## config.mk

```make
export PLATFORM = asap7
export DESIGN_NAME = key_input_conditioner
export DESIGN_NICKNAME = d
export VERILOG_FILES = /design/src/rtl/key_input_pkg.sv /design/src/rtl/key_debounce_fsm.sv /design/src/rtl/key_input_conditioner.sv
export SDC_FILE = /design/constraint.sdc
export NUM_CORES = 1
export LEC_CHECK = 0
export BUFFER_PORTS_ARGS = -buffer_cell BUFx2_ASAP7_75t_R
export CORE_UTILIZATION = 60
export CORNER = TC
export CTS_CLUSTER_DIAMETER = 8
export DETAILED_ROUTE_END_ITERATION = 10
export PLACE_DENSITY = 0.81
export SLEW_MARGIN = 20
export SYNTH_ARGS = -nofsm -noshare
export SYNTH_HDL_FRONTEND = slang
export SYNTH_SLANG_ARGS = --single-unit
```

## constraint.sdc

```tcl
# times in ps, capacitances in fF
create_clock -name clk -period 425 [get_ports clk]
set_input_delay 42.5 -clock clk [delete_from_list [all_inputs] [get_ports clk]]
set_output_delay 42.5 -clock clk [all_outputs]
set_load 2 [all_outputs]
```

## src/rtl/key_input_pkg.sv

```systemverilog
// Shared types and default sizing for the board key/switch input front end.
package key_input_pkg;

  typedef enum logic [1:0] {KS_UP, KS_ARM_DN, KS_DOWN, KS_ARM_UP} key_state_t;

  localparam int N_KEYS_DEF          = 4;
  localparam int SW_W_DEF            = 10;
  localparam int SYNC_STAGES_DEF     = 2;
  localparam int DEBOUNCE_CYCLES_DEF = 500000;

endpackage

```

## src/rtl/key_debounce_fsm.sv

```systemverilog
// One pushbuttons worth of conditioning: synchroniser, debounce FSM and hold counter.
//
// state     | meaning
// KS_UP     | key released and stable
// KS_ARM_DN | press seen, waiting for it to hold
// KS_DOWN   | key held and stable
// KS_ARM_UP | release seen, waiting for it to hold (level still 1)
module key_debounce_fsm
  import key_input_pkg::*;
#(
  parameter int SYNC_STAGES     = SYNC_STAGES_DEF,
  parameter int DEBOUNCE_CYCLES = DEBOUNCE_CYCLES_DEF
) (
  input  logic clk,
  input  logic rst_n,
  input  logic key_n,
  output logic level,
  output logic press_pulse,
  output logic release_pulse
);

  localparam int CW = $clog2(DEBOUNCE_CYCLES);
  // The UP/DOWN cycle that spots the change counts as the first held cycle.
  localparam logic [CW-1:0] CNT_LAST = CW'(DEBOUNCE_CYCLES - 2);

  logic [SYNC_STAGES-1:0] sync;
  logic                   p;
  key_state_t             state, state_nxt;
  logic [CW-1:0]          cnt, cnt_nxt;
  logic                   press_nxt, release_nxt;

  always_ff @(posedge clk or negedge rst_n) begin
    if (!rst_n) sync <= '1;
    else        sync <= {sync[SYNC_STAGES-2:0], key_n};
  end

  assign p = ~sync[SYNC_STAGES-1];

  always_comb begin
    state_nxt   = state;
    cnt_nxt     = '0;
    press_nxt   = 1'b0;
    release_nxt = 1'b0;
    case (state)
      KS_UP:     if (p) state_nxt = KS_ARM_DN;
      KS_ARM_DN: begin
        if (!p) state_nxt = KS_UP;
        else if (cnt == CNT_LAST) begin
          state_nxt = KS_DOWN;
          press_nxt = 1'b1;
        end else cnt_nxt = cnt + 1'b1;
      end
      KS_DOWN:   if (!p) state_nxt = KS_ARM_UP;
      KS_ARM_UP: begin
        if (p) state_nxt = KS_DOWN;
        else if (cnt == CNT_LAST) begin
          state_nxt   = KS_UP;
          release_nxt = 1'b1;
        end else cnt_nxt = cnt + 1'b1;
      end
      default:   state_nxt = KS_UP;
    endcase
  end

  always_ff @(posedge clk or negedge rst_n) begin
    if (!rst_n) begin
      state         <= KS_UP;
      cnt           <= '0;
      press_pulse   <= 1'b0;
      release_pulse <= 1'b0;
    end else begin
      state         <= state_nxt;
      cnt           <= cnt_nxt;
      press_pulse   <= press_nxt;
      release_pulse <= release_nxt;
    end
  end

  assign level = (state == KS_DOWN) || (state == KS_ARM_UP);

endmodule

```

## src/rtl/key_input_conditioner.sv

```systemverilog
// Board input front end: debounced key strobes, synchronised switches and a
// switch snapshot taken on every accepted key press.
module key_input_conditioner
  import key_input_pkg::*;
#(
  parameter int N_KEYS          = N_KEYS_DEF,
  parameter int SW_W            = SW_W_DEF,
  parameter int SYNC_STAGES     = SYNC_STAGES_DEF,
  parameter int DEBOUNCE_CYCLES = DEBOUNCE_CYCLES_DEF,
  localparam int KW             = (N_KEYS > 1) ? $clog2(N_KEYS) : 1
) (
  input  logic              clk,
  input  logic              rst_n,
  input  logic [N_KEYS-1:0] key_n,
  input  logic [SW_W-1:0]   sw_raw,
  output logic [N_KEYS-1:0] key_level,
  output logic [N_KEYS-1:0] key_press,
  output logic [N_KEYS-1:0] key_release,
  output logic [SW_W-1:0]   sw_sync,
  output logic [SW_W-1:0]   sw_snapshot,
  output logic              snap_valid,
  output logic [KW-1:0]     snap_key
);

  logic [SYNC_STAGES-1:0][SW_W-1:0] sw_pipe;
  logic [KW-1:0]                    press_idx;

  always_ff @(posedge clk or negedge rst_n) begin
    if (!rst_n) sw_pipe <= '0;
    else        sw_pipe <= {sw_pipe[SYNC_STAGES-2:0], sw_raw};
  end

  assign sw_sync = sw_pipe[SYNC_STAGES-1];

  for (genvar gi = 0; gi < N_KEYS; gi++) begin : g_key
    key_debounce_fsm #(
      .SYNC_STAGES     (SYNC_STAGES),
      .DEBOUNCE_CYCLES (DEBOUNCE_CYCLES)
    ) u_key (
      .clk           (clk),
      .rst_n         (rst_n),
      .key_n         (key_n[gi]),
      .level         (key_level[gi]),
      .press_pulse   (key_press[gi]),
      .release_pulse (key_release[gi])
    );
  end

  // Lowest-index pressing key wins when several are accepted together.
  always_comb begin
    press_idx = '0;
    for (int i = N_KEYS - 1; i >= 0; i--) begin
      if (key_press[i]) press_idx = KW'(i);
    end
  end

  always_ff @(posedge clk or negedge rst_n) begin
    if (!rst_n) begin
      sw_snapshot <= '0;
      snap_valid  <= 1'b0;
      snap_key    <= '0;
    end else begin
      snap_valid <= |key_press;
      if (|key_press) begin
        sw_snapshot <= sw_sync;
        snap_key    <= press_idx;
      end
    end
  end

endmodule

```

==> results.cfg, run 1 <==
[flow_run]
maxCapViolCount = 0

[floorplan]
row_count = 44
die_x_um = 14.15
die_area_um2 = 200.1
fp.dieH_um = 14.15
ios = 51
initial_utilization = 0.6162
core_um2 = 143.7

[pwr]
p_comb_frac = 0.064
p_int_w = 0.0004277
p_per_area_mw_per_mm2 = 5914
clkPwrFrac = 0.565
ir_drop_uv = 2864
seqPwrFrac = 0.371
netSwitchingFraction = 0.3192
p_sw_w = 0.0002006
power_leakage_nw = 71.61
fin_total_pwr_w = 0.0006283

[clocking]
cts_sinks = 133
clock_path_buffers = 2
cts_resized = 0
root_buffer = BUFx4
cts_tree = done
cts.htree.levels = 4
cts_buffers = 17
clkTransAtPathRegs_ps = 16
postCtsSetupRepairBufs = 0
clk-insertion-delay-late_ps = 86

[setup_path]
worstSetupPathType = reg -> reg
cp-start-kind = register
timing.rr.start = g_key[1].u_key.cnt[0]$_DFF_PN0_
rrSetupSlack_ps = 86
crit_path_cell_trace = OR5x1 > OR3x1 > OR3x1 > XOR2x2 > AND2x2
worstPathMaxFanout = 8
cpPeakStageDelay_ps = 83
cp_common_cell = OR3x1
cp.arrival_ps = 405
critPathBufInv = 0
r2r_cells = 5
crit_path_end_kind = register
required_ps = 491
reg2reg_to = g_key[1].u_key.cnt[17]$_DFF_PN0_
critPathSlowestCell = DFFASRHQNx1
cpLargestDelayFamily = simple AND/OR/NAND/NOR gates

[timing]
hold_violations = 0
slew_viol_final = 0
whs_ps = 6.985
clock.fmax_mhz = 2949
rsz0062_at_grt = no
skew_ps = 8.911
finalCritPeriodShare = 0.7978
slew_headroom = 0.3989
worstMarginPinSlew_ps = 192.4
layout_min_cycle_time_ps = 339.1
final.setup.tns_ps = 0
setup_violations = 0

[drt]
post_drt_wl_per_cell_um = 1.658
drcViolationCount = 0
ant_nets = 0
first_pass_iters = 4
viasPerCell = 6.391
dr_total_vias = 5592
wl_m2_um = 493
m3_length_um = 786
drtIter0Drc = 146
drt-total-wl_um = 1451
wl_m4_um = 121

[logic_synthesis]
synthDistinctLibCells = 29
yosysSeqAreaShare = 0.5694
post_synth_instance_area_um2 = 88.54
synth_top_area_cell = DFFASRHQNx1
yosysWarnings = 1
synth.avg_cell_area_um2 = 0.1567
synth_cells = 565
synth.area.top_cells = DFFASRHQNx1 57%, NAND2x1 6.0%, AND3x1 5.4%
synth_top_cell_area_share = 0.5694
ys_ff_latch = 133

[global_routing]
grt_pass1_vias = 5274
grt.overflow.total = 0
grt_max_degree = 55
grt_pass1_wl_um = 2400
grtUsageTotal = 0.09340

[final_layout]
multi_input_area_um2 = 31.46
antenna_cells = 0
design_area_um2 = 106.2
n_fill_cell = 673
area_delta_synth_final_pct = 19.99
regArea_um2 = 50.42
nNetsFinal = 790
final_cell_mix = 133 x DFFASRHQNx1, 133 x TIEHIx1, 94 x BUFx2
drive_above_1_share = 0.2770
fin_cells = 875

[worst_hold_path]
hold_end = g_key[3].u_key.sync[0]$_DFF_PN1_
hold_class = in -> reg
hold_path_depth = 4
hold_start = key_n[3]

[placed_design]
io_buffers = 50
place_area_um2 = 97.67
dp_cells = 798
dp_hpwl_um = 981.6
place_congestion = 0.5483

[status]
status = complete, no violations
-- worst min-delay path, cell delays in order --
cell and delay, ps:
BUFx2 15, BUFx2 17, BUFx2 17, BUFx2 17
-- cell usage after synthesis --
cell / number
INVx1: 78
BUFx12f: 1
OAI21x1: 13
OR4x2: 1
OR2x2: 19
DFFASRHQNx1: 133
BUFx2: 36
AND2x4: 6
NOR2x1: 4
XNOR2x1: 1
AND3x2: 4
AND4x1: 7
OR3x1: 34
OA211x2: 2
AND5x1: 2
TIEHIx1: 1
OR5x1: 11
OR5x2: 1
AND2x2: 19
AND3x1: 55
BUFx3: 2
OA21x2: 16
AOI211x1: 1
OR4x1: 31
BUFx6f: 1
NAND2x1: 61
NOR3x1: 5
XOR2x2: 15
XNOR2x2: 5
-- kinds of logic after synthesis --
family                 Yosys count  synth area share
AO/OA/AOI/OAI                   32           0.04018
XOR/XNOR                        21           0.03820
buffers and inverters          118           0.07476
flip-flops                     133            0.5694
other                            1         0.0004940
AND/OR/NAND/NOR                260            0.2770
-- what timing repair did --
item	in CTS	in global routing
hold buffers	45	0
endpoints found under the setup margin	0	0
endpoints found under the hold margin	63	0
-- registers in the layout (all words and copies together) (netlist names) --
signal and flops:
g_key.u_key.cnt 76, sw_pipe 10, sw_snapshot 10, sw_sync 10, g_key.u_key.state 8, g_key.u_key.sync 8
g_key.u_key.press_pulse 4, g_key.u_key.release_pulse 4, snap_key 2, snap_valid 1
-- cell type report --
type	instances	area share
clock inverter	15	0.01811
inverter	78	0.03211
sequential	133	0.4745
tap	88	0.02415
timing repair buffer	98	0.06848
tie	133	0.05476
clock buffer	17	0.03170
multi-input combinational	313	0.2961
-- worst max-delay path by stage --
stage | from | end | cells past startpoint | slack (ps)
CTS | g_key[1].u_key.cnt[0]$_DFF_PN0_ | g_key[1].u_key.cnt[17]$_DFF_PN0_ | 5 | 93
detailed placement | g_key[1].u_key.cnt[0]$_DFF_PN0_ | g_key[1].u_key.cnt[17]$_DFF_PN0_ | 5 | 95
floorplan | g_key[1].u_key.cnt[0]$_DFF_PN0_ | g_key[1].u_key.cnt[17]$_DFF_PN0_ | 7 | 111
global placement | g_key[1].u_key.cnt[0]$_DFF_PN0_ | g_key[1].u_key.cnt[17]$_DFF_PN0_ | 5 | 100
global route | g_key[1].u_key.cnt[0]$_DFF_PN0_ | g_key[1].u_key.cnt[17]$_DFF_PN0_ | 5 | 80
finish | g_key[1].u_key.cnt[0]$_DFF_PN0_ | g_key[1].u_key.cnt[17]$_DFF_PN0_ | 5 | 86
-- stage by stage --
step                utilization  setup slack (ps)
finish                   0.7393             85.95
global route             0.7393             79.87
CTS                      0.7393             92.70
detailed placement       0.6797             95.39
global placement         0.6797             100.1
floorplan                     -             111.0
-- power by group through the flow --
| stage | clock network (W) | registers, W | logic [W] |
|---|---|---|---|
| floorplan | 0 | 0.000238 | 0.0000222 |
| global placement | 0 | 0.000238 | 0.0000320 |
| detailed placement | 0 | 0.000239 | 0.0000323 |
| CTS | 0.000357 | 0.000233 | 0.0000392 |
| global route | 0.000370 | 0.000233 | 0.0000427 |
| finish | 0.000355 | 0.000233 | 0.0000400 |
-- routing by layer --
| metal | share of wire | up-vias | track usage |
|---|---|---|---|
| M7 | 0 | - | 0 |
| M6 | 0 | 0 | 0 |
| M5 | 0.034 | 0 | 0.02732 |
| M4 | 0.083 | 58 | 0.02981 |
| M3 | 0.54 | 276 | 0.1992 |
| M2 | 0.34 | 3135 | 0.2014 |
| M1 | - | 2123 | - |
No activity file was read; power rests on OpenSTA's default activity.
==> run 2: changes to the inputs <==
==> constraint.sdc (replaced) <==
# times in ps, capacitances in fF
create_clock -name clk -period 320 [get_ports clk]
set_input_delay 32 -clock clk [delete_from_list [all_inputs] [get_ports clk]]
set_output_delay 32 -clock clk [all_outputs]
set_load 2 [all_outputs]
==> run 2 against run 1 <==
Effect of this change:
- sequential cell count stayed put
- critical path depth stayed put
- die area stayed put
- combinational power is 54% higher
- largest cell class unchanged
- largest power group unchanged
==> results.cfg, run 2 (same netlist as run 1, synthesis figures left out) <==
[setup_path]
cpLargestDelayFamily = simple AND/OR/NAND/NOR gates
r2r_cells = 5
cp-start-kind = register
critPathBufInv = 0
worstPathMaxFanout = 19
cpPeakStageDelay_ps = 71
timing.rr.start = g_key[3].u_key.cnt[2]$_DFF_PN0_
worstSetupPathType = reg -> reg
cp.arrival_ps = 387
required_ps = 395
reg2reg_to = g_key[3].u_key.cnt[1]$_DFF_PN0_
crit_path_end_kind = register
rrSetupSlack_ps = 8
crit_path_cell_trace = OR3x1 > OR4x1 > OR5x2 > OA211x2 > AND2x4
critPathSlowestCell = DFFASRHQNx1

[clocking]
cts_buffers = 17
clk-insertion-delay-late_ps = 85
cts.htree.levels = 4
cts_sinks = 133
cts_tree = done
ctsHoldBuffers = 60
root_buffer = BUFx4
postCtsSetupRepairBufs = 0
clock_path_buffers = 2
clkTransAtPathRegs_ps = 15
cts_resized = 0

[timing]
finalCritPeriodShare = 0.9743
clock.fmax_mhz = 3207
fin_ws_ps = 8.214
slew_viol_final = 0
slew_headroom = 0.4190
final.setup.tns_ps = 0
layout_min_cycle_time_ps = 311.8
rsz0062_at_grt = no
hold_violations = 0
setup_violations = 0
skew_ps = 6.548
worstMarginPinSlew_ps = 185.9

[final_layout]
drive_above_1_share = 0.3186
final_cell_mix = 133 x DFFASRHQNx1, 133 x TIEHIx1, 112 x BUFx2
area_delta_synth_final_pct = 24.52
n_fill_cell = 627
design_area_um2 = 110.3
multi_input_area_um2 = 31.46
regMostFlops = g_key.u_key.cnt
largest_register_ffs = 76
antenna_cells = 0
final_util = 0.7672
nNetsFinal = 839
regArea_um2 = 50.42

[pwr]
ir_drop_uv = 3222
p_per_area_mw_per_mm2 = 7856
power_leakage_nw = 79.67
fin_total_pwr_w = 0.0008662

[drt]
ant_nets = 0
post_drt_wl_per_cell_um = 1.689
drcViolationCount = 0
dr_total_vias = 5928
drtIter0Drc = 140
first_pass_iters = 4
viasPerCell = 6.423
drt-total-wl_um = 1559

[global_routing]
grt_max_degree = 41
grt_pass1_vias = 5595
grtUsageTotal = 0.1029
grt_pass1_wl_um = 2618
grt.overflow.total = 0

[placed_design]
dp_hpwl_um = 1056
dpl_worst_slack_ps = 15.33
io_buffers = 50
place_area_um2 = 100.7
place_congestion = 0.5745

[flow_run]
maxCapViolCount = 0

[worst_hold_path]
hold_class = in -> async

[floorplan]
row_count = 44
die_area_um2 = 200.1
fp.dieH_um = 14.15
initial_utilization = 0.6162
core_um2 = 143.7
die_x_um = 14.15
ios = 51

[status]
status = complete, no violations
run 2: cell types whose count changed in the layout (fill, tap and decap cells not counted), sizes merged:
cell / before / now
BUF: 115 / 173
CKINVDC: 2 / 0
INV: 91 / 83
run 2: area by class of cell:
cell class / instances / area share
clock inverter: 5 / 0.003835
clock buffer: 26 / 0.04311
inverter: 78 / 0.03094
timing repair buffer: 147 / 0.1034
multi-input combinational: 313 / 0.2854
tie: 133 / 0.05276
tap: 88 / 0.02327
sequential: 133 / 0.4573
run 2: power breakdown:
part	switching (W)	internal, W	total (W)	leakage, nW
clock	0.000189	0.000307	0.000496	7.43
sequential	0.00000438	0.000304	0.000309	20.0
combinational	0.0000384	0.0000233	0.0000618	52.3
total	0.000232	0.000634	0.000866	79.7
run 2: layer usage:
| metal | global-route usage | routed length, um | vias to the layer above |
|---|---|---|---|
| M6 | 0 | 0 | 0 |
| M5 | 0.02879 | 51 | 0 |
| M3 | 0.2237 | 859 | 344 |
| M2 | 0.2152 | 505 | 3303 |
| M7 | 0 | 0 | - |
| M1 | - | - | 2220 |
| M4 | 0.03565 | 143 | 61 |
run 2: worst register-to-register path, delay by kind of cell, from the launching register on:
kind | cells | stage delay [ps]
DFF | 1 | 71
AOI/OAI and AO/OA | 1 | 62
and+or+nand+nor | 4 | 171
run 2: through the flow:
| step | instances | hold slack (ps) |
|---|---|---|
| 2_1_floorplan | 697 | 5.332 |
| 3_3_place_gp | 832 | 37.36 |
| 3_5_place_dp | 832 | 37.49 |
| 4_1_cts | 923 | 6.805 |
| 5_1_grt | 923 | 3.968 |
| 6_report | 923 | 7.250 |
run 2: worst max-delay path by stage:
stage                                     from                          endpoint  slack [ps]  cells after the start
2_1_floorplan  g_key[1].u_key.cnt[0]$_DFF_PN0_  g_key[1].u_key.cnt[17]$_DFF_PN0_           6                      7
3_3_place_gp   g_key[3].u_key.cnt[2]$_DFF_PN0_  g_key[3].u_key.cnt[18]$_DFF_PN0_          18                      5
3_5_place_dp   g_key[3].u_key.cnt[2]$_DFF_PN0_   g_key[3].u_key.cnt[1]$_DFF_PN0_          15                      5
4_1_cts        g_key[3].u_key.cnt[3]$_DFF_PN0_   g_key[3].u_key.cnt[1]$_DFF_PN0_          12                      5
5_1_grt        g_key[3].u_key.cnt[2]$_DFF_PN0_   g_key[3].u_key.cnt[1]$_DFF_PN0_           4                      5
6_report       g_key[3].u_key.cnt[2]$_DFF_PN0_   g_key[3].u_key.cnt[1]$_DFF_PN0_           8                      5
==> run 3: changes to the inputs <==
--- a/config.mk
+++ b/config.mk
@@ -8,10 +8,13 @@
 export BUFFER_PORTS_ARGS = -buffer_cell BUFx2_ASAP7_75t_R
 export CORE_UTILIZATION = 60
 export CORNER = TC
+export CTS_BUF_LIST = BUFx16f_ASAP7_75t_R
 export CTS_CLUSTER_DIAMETER = 8
 export DETAILED_ROUTE_END_ITERATION = 10
 export PLACE_DENSITY = 0.81
 export SLEW_MARGIN = 20
 export SYNTH_ARGS = -nofsm -noshare
 export SYNTH_HDL_FRONTEND = slang
+export SYNTH_HIERARCHICAL = 1
+export SYNTH_MINIMUM_KEEP_SIZE = 0
 export SYNTH_SLANG_ARGS = --single-unit
==> run 3 against run 2 <==
Effect of this change:
- total power grew 10%
- non-clock buffer count fell by 40
- critical endpoint is now g_key[1].u_key/cnt[18]$_DFF_PN0_
- design area shrank 0.70%
- die area is 0.71% higher
- maximum frequency grew 1.8%
- largest power group unchanged
- first-iteration DRC count grew 7.9%
- synthesized cell count is 0.35% higher
- critical path depth is the same
==> results.cfg, run 3 <==
[timing]
setup_violations = 0
hold_violations = 0
fin_ws_ps = 13.62
clock.fmax_mhz = 3264
finalCritPeriodShare = 0.9574
skew_ps = 6.737
slew_headroom = 0.2483
layout_min_cycle_time_ps = 306.4
worstMarginPinSlew_ps = 240.6
slew_viol_final = 0
rsz0062_at_grt = no
final.setup.tns_ps = 0

[final_layout]
drive_above_1_share = 0.3007
regMostFlops = g_key.u_key/cnt
n_fill_cell = 654
fin_cells = 896
area_delta_synth_final_pct = 22.64
final_cell_mix = 133 x DFFASRHQNx1, 133 x TIEHIx1, 86 x INVx1
nNetsFinal = 811
largest_register_ffs = 76
final_util = 0.7585
antenna_cells = 0

[floorplan]
initial_utilization = 0.6185
fp.dieH_um = 14.20
die_area_um2 = 201.6
die_x_um = 14.20
row_count = 44
ios = 51
core_um2 = 144.3

[clocking]
cts.htree.levels = 4
cts_sinks = 133
cts_tree = done
clock_path_buffers = 2
cts_buffers = 17
postCtsSetupRepairBufs = 0
cts_resized = 0
clk-insertion-delay-late_ps = 60
clkTransAtPathRegs_ps = 10
root_buffer = BUFx16f

[pwr]
p_per_area_mw_per_mm2 = 8727
power_leakage_nw = 79.47
ir_drop_uv = 4816
fin_total_pwr_w = 0.0009554

[global_routing]
grtUsageTotal = 0.09623
grt_max_degree = 71
grt.overflow.total = 0
grt_pass1_vias = 5591
grt_pass1_wl_um = 2486

[logic_synthesis]
synth.area.top_cells = DFFASRHQNx1 56%, NAND2x1 5.3%, AND3x1 5.0%
synth_ff_type = DFFASRHQNx1
synth_commonest_cells = 133 x DFFASRHQNx1, 83 x INVx1, 54 x NAND2x1
synth.avg_cell_area_um2 = 0.1574
synth_top_cell_area_share = 0.5648
yosysWarnings = 36
synth_cells = 567
synth_top_area_cell = DFFASRHQNx1
async_flop_share = 1.000
yosysSeqAreaShare = 0.5648
ys_ff_latch = 133
post_synth_instance_area_um2 = 89.27
synthDistinctLibCells = 32
synth.most_common_cell = DFFASRHQNx1

[drt]
dr_total_vias = 5793
first_pass_iters = 3
drtIter0Drc = 151
ant_nets = 0
viasPerCell = 6.465
wl_m2_um = 498
drcViolationCount = 0
m3_length_um = 806
wl_m4_um = 138
post_drt_wl_per_cell_um = 1.653
drt-total-wl_um = 1481

[setup_path]
worstSetupPathType = reg -> reg
worstSetupStartpoint = g_key[1].u_key/cnt[0]$_DFF_PN0_
critPathSlowestCell = OR5x1
cp.arrival_ps = 343
crit_path_cell_trace = OR5x1 > OR3x1 > OR5x1 > OAI21x1 > AND3x2
critPathBufInv = 0
crit_path_end_kind = register
cp-start-kind = register
worstPathMaxFanout = 9
cp_common_cell = OR5x1
cpPeakStageDelay_ps = 68
timing.rr.start = g_key[1].u_key/cnt[0]$_DFF_PN0_
cpLargestDelayFamily = simple AND/OR/NAND/NOR gates
required_ps = 356

[flow_run]
maxCapViolCount = 0

[placed_design]
dp_hpwl_um = 1029
place_congestion = 0.5428
dp_cells = 835
io_buffers = 50
dpl_worst_slack_ps = 18.84

[status]
status = complete, no violations

[worst_hold_path]
hold_class = in -> async
[run 3: cell types whose count changed in the layout (fill, tap and decap cells not counted), sizes merged, moves of 3 or more]
| cell | delta |
|---|---|
| OR5 | +3 |
| NAND2 | -7 |
| OR2 | +10 |
| XNOR2 | -4 |
| AND2 | -6 |
| BUF | -49 |
| NOR2 | +3 |
| OAI21 | +5 |
| OA31 | +3 |
| OA211 | +5 |
| AND4 | -4 |
| INV | +16 |
[run 3: path summary, 6_finish.rpt]
| kind | endpoint | slack, ps | cells after the start |
|---|---|---|---|
| max in group asynchronous | g_key[0].u_key/cnt[7]$_DFF_PN0_ | 172 | 3 |
| worst min-delay path | sw_snapshot[3]$_DFFE_PN0P_ | 0.2 | 2 |
| worst max register to register | g_key[1].u_key/cnt[18]$_DFF_PN0_ | 14 | 5 |
| worst min register to register | sw_sync[7]$_DFF_PN0_ | 42 | 1 |
| min in group clk | g_key[0].u_key/sync[0]$_DFF_PN1_ | 8 | 3 |
| worst max-delay path | g_key[1].u_key/cnt[18]$_DFF_PN0_ | 14 | 5 |
[run 3: area by class of cell]
cell class	count	area, um2	share of cell area
multi-input combinational	319	32.29	0.2950
clock buffer	17	5.453	0.04981
tap	88	2.566	0.02344
inverter	84	3.718	0.03396
tie	133	5.817	0.05314
clock inverter	15	0.9185	0.008390
sequential	133	50.42	0.4605
timing repair buffer	107	8.296	0.07578
[run 3: stage by stage]
step	cell area, um2	hold slack (ps)
after floorplan	94.87	5.332
final	109.5	0.2460
after global placement	101.0	37.36
after global routing	109.5	6.245
after CTS	109.4	2.753
after detailed placement	101.0	37.50
[run 3: timing repair]
item                       in CTS  in global routing
hold buffers                   28                  1
hold endpoints to repair       14                  4
setup endpoints to repair       0                  0
[run 3: cell families after synthesis]
kind of cell | share of synthesized area
DFF | 0.5648
xor gates and xnor gates | 0.02874
AOI/OAI and AO/OA | 0.06239
and+or+nand+nor | 0.2706
other | 0.002450
buffers and inverters | 0.07104
[run 3: power by group]
group / switching, W / internal, W / total, W
Clock: 0.000217 / 0.000374 / 0.000591
Combinational: 0.0000362 / 0.0000183 / 0.0000545
Sequential: 0.00000407 / 0.000306 / 0.000310
[run 3: per-layer routing]
metal | share of wire | up-vias | GRT usage
M1 | - | 2190 | -
M2 | 0.34 | 3249 | 0.2000
M3 | 0.54 | 314 | 0.2101
M4 | 0.093 | 40 | 0.03208
M5 | 0.025 | 0 | 0.02803
M6 | 0 | 0 | 0
M7 | 0 | - | 0
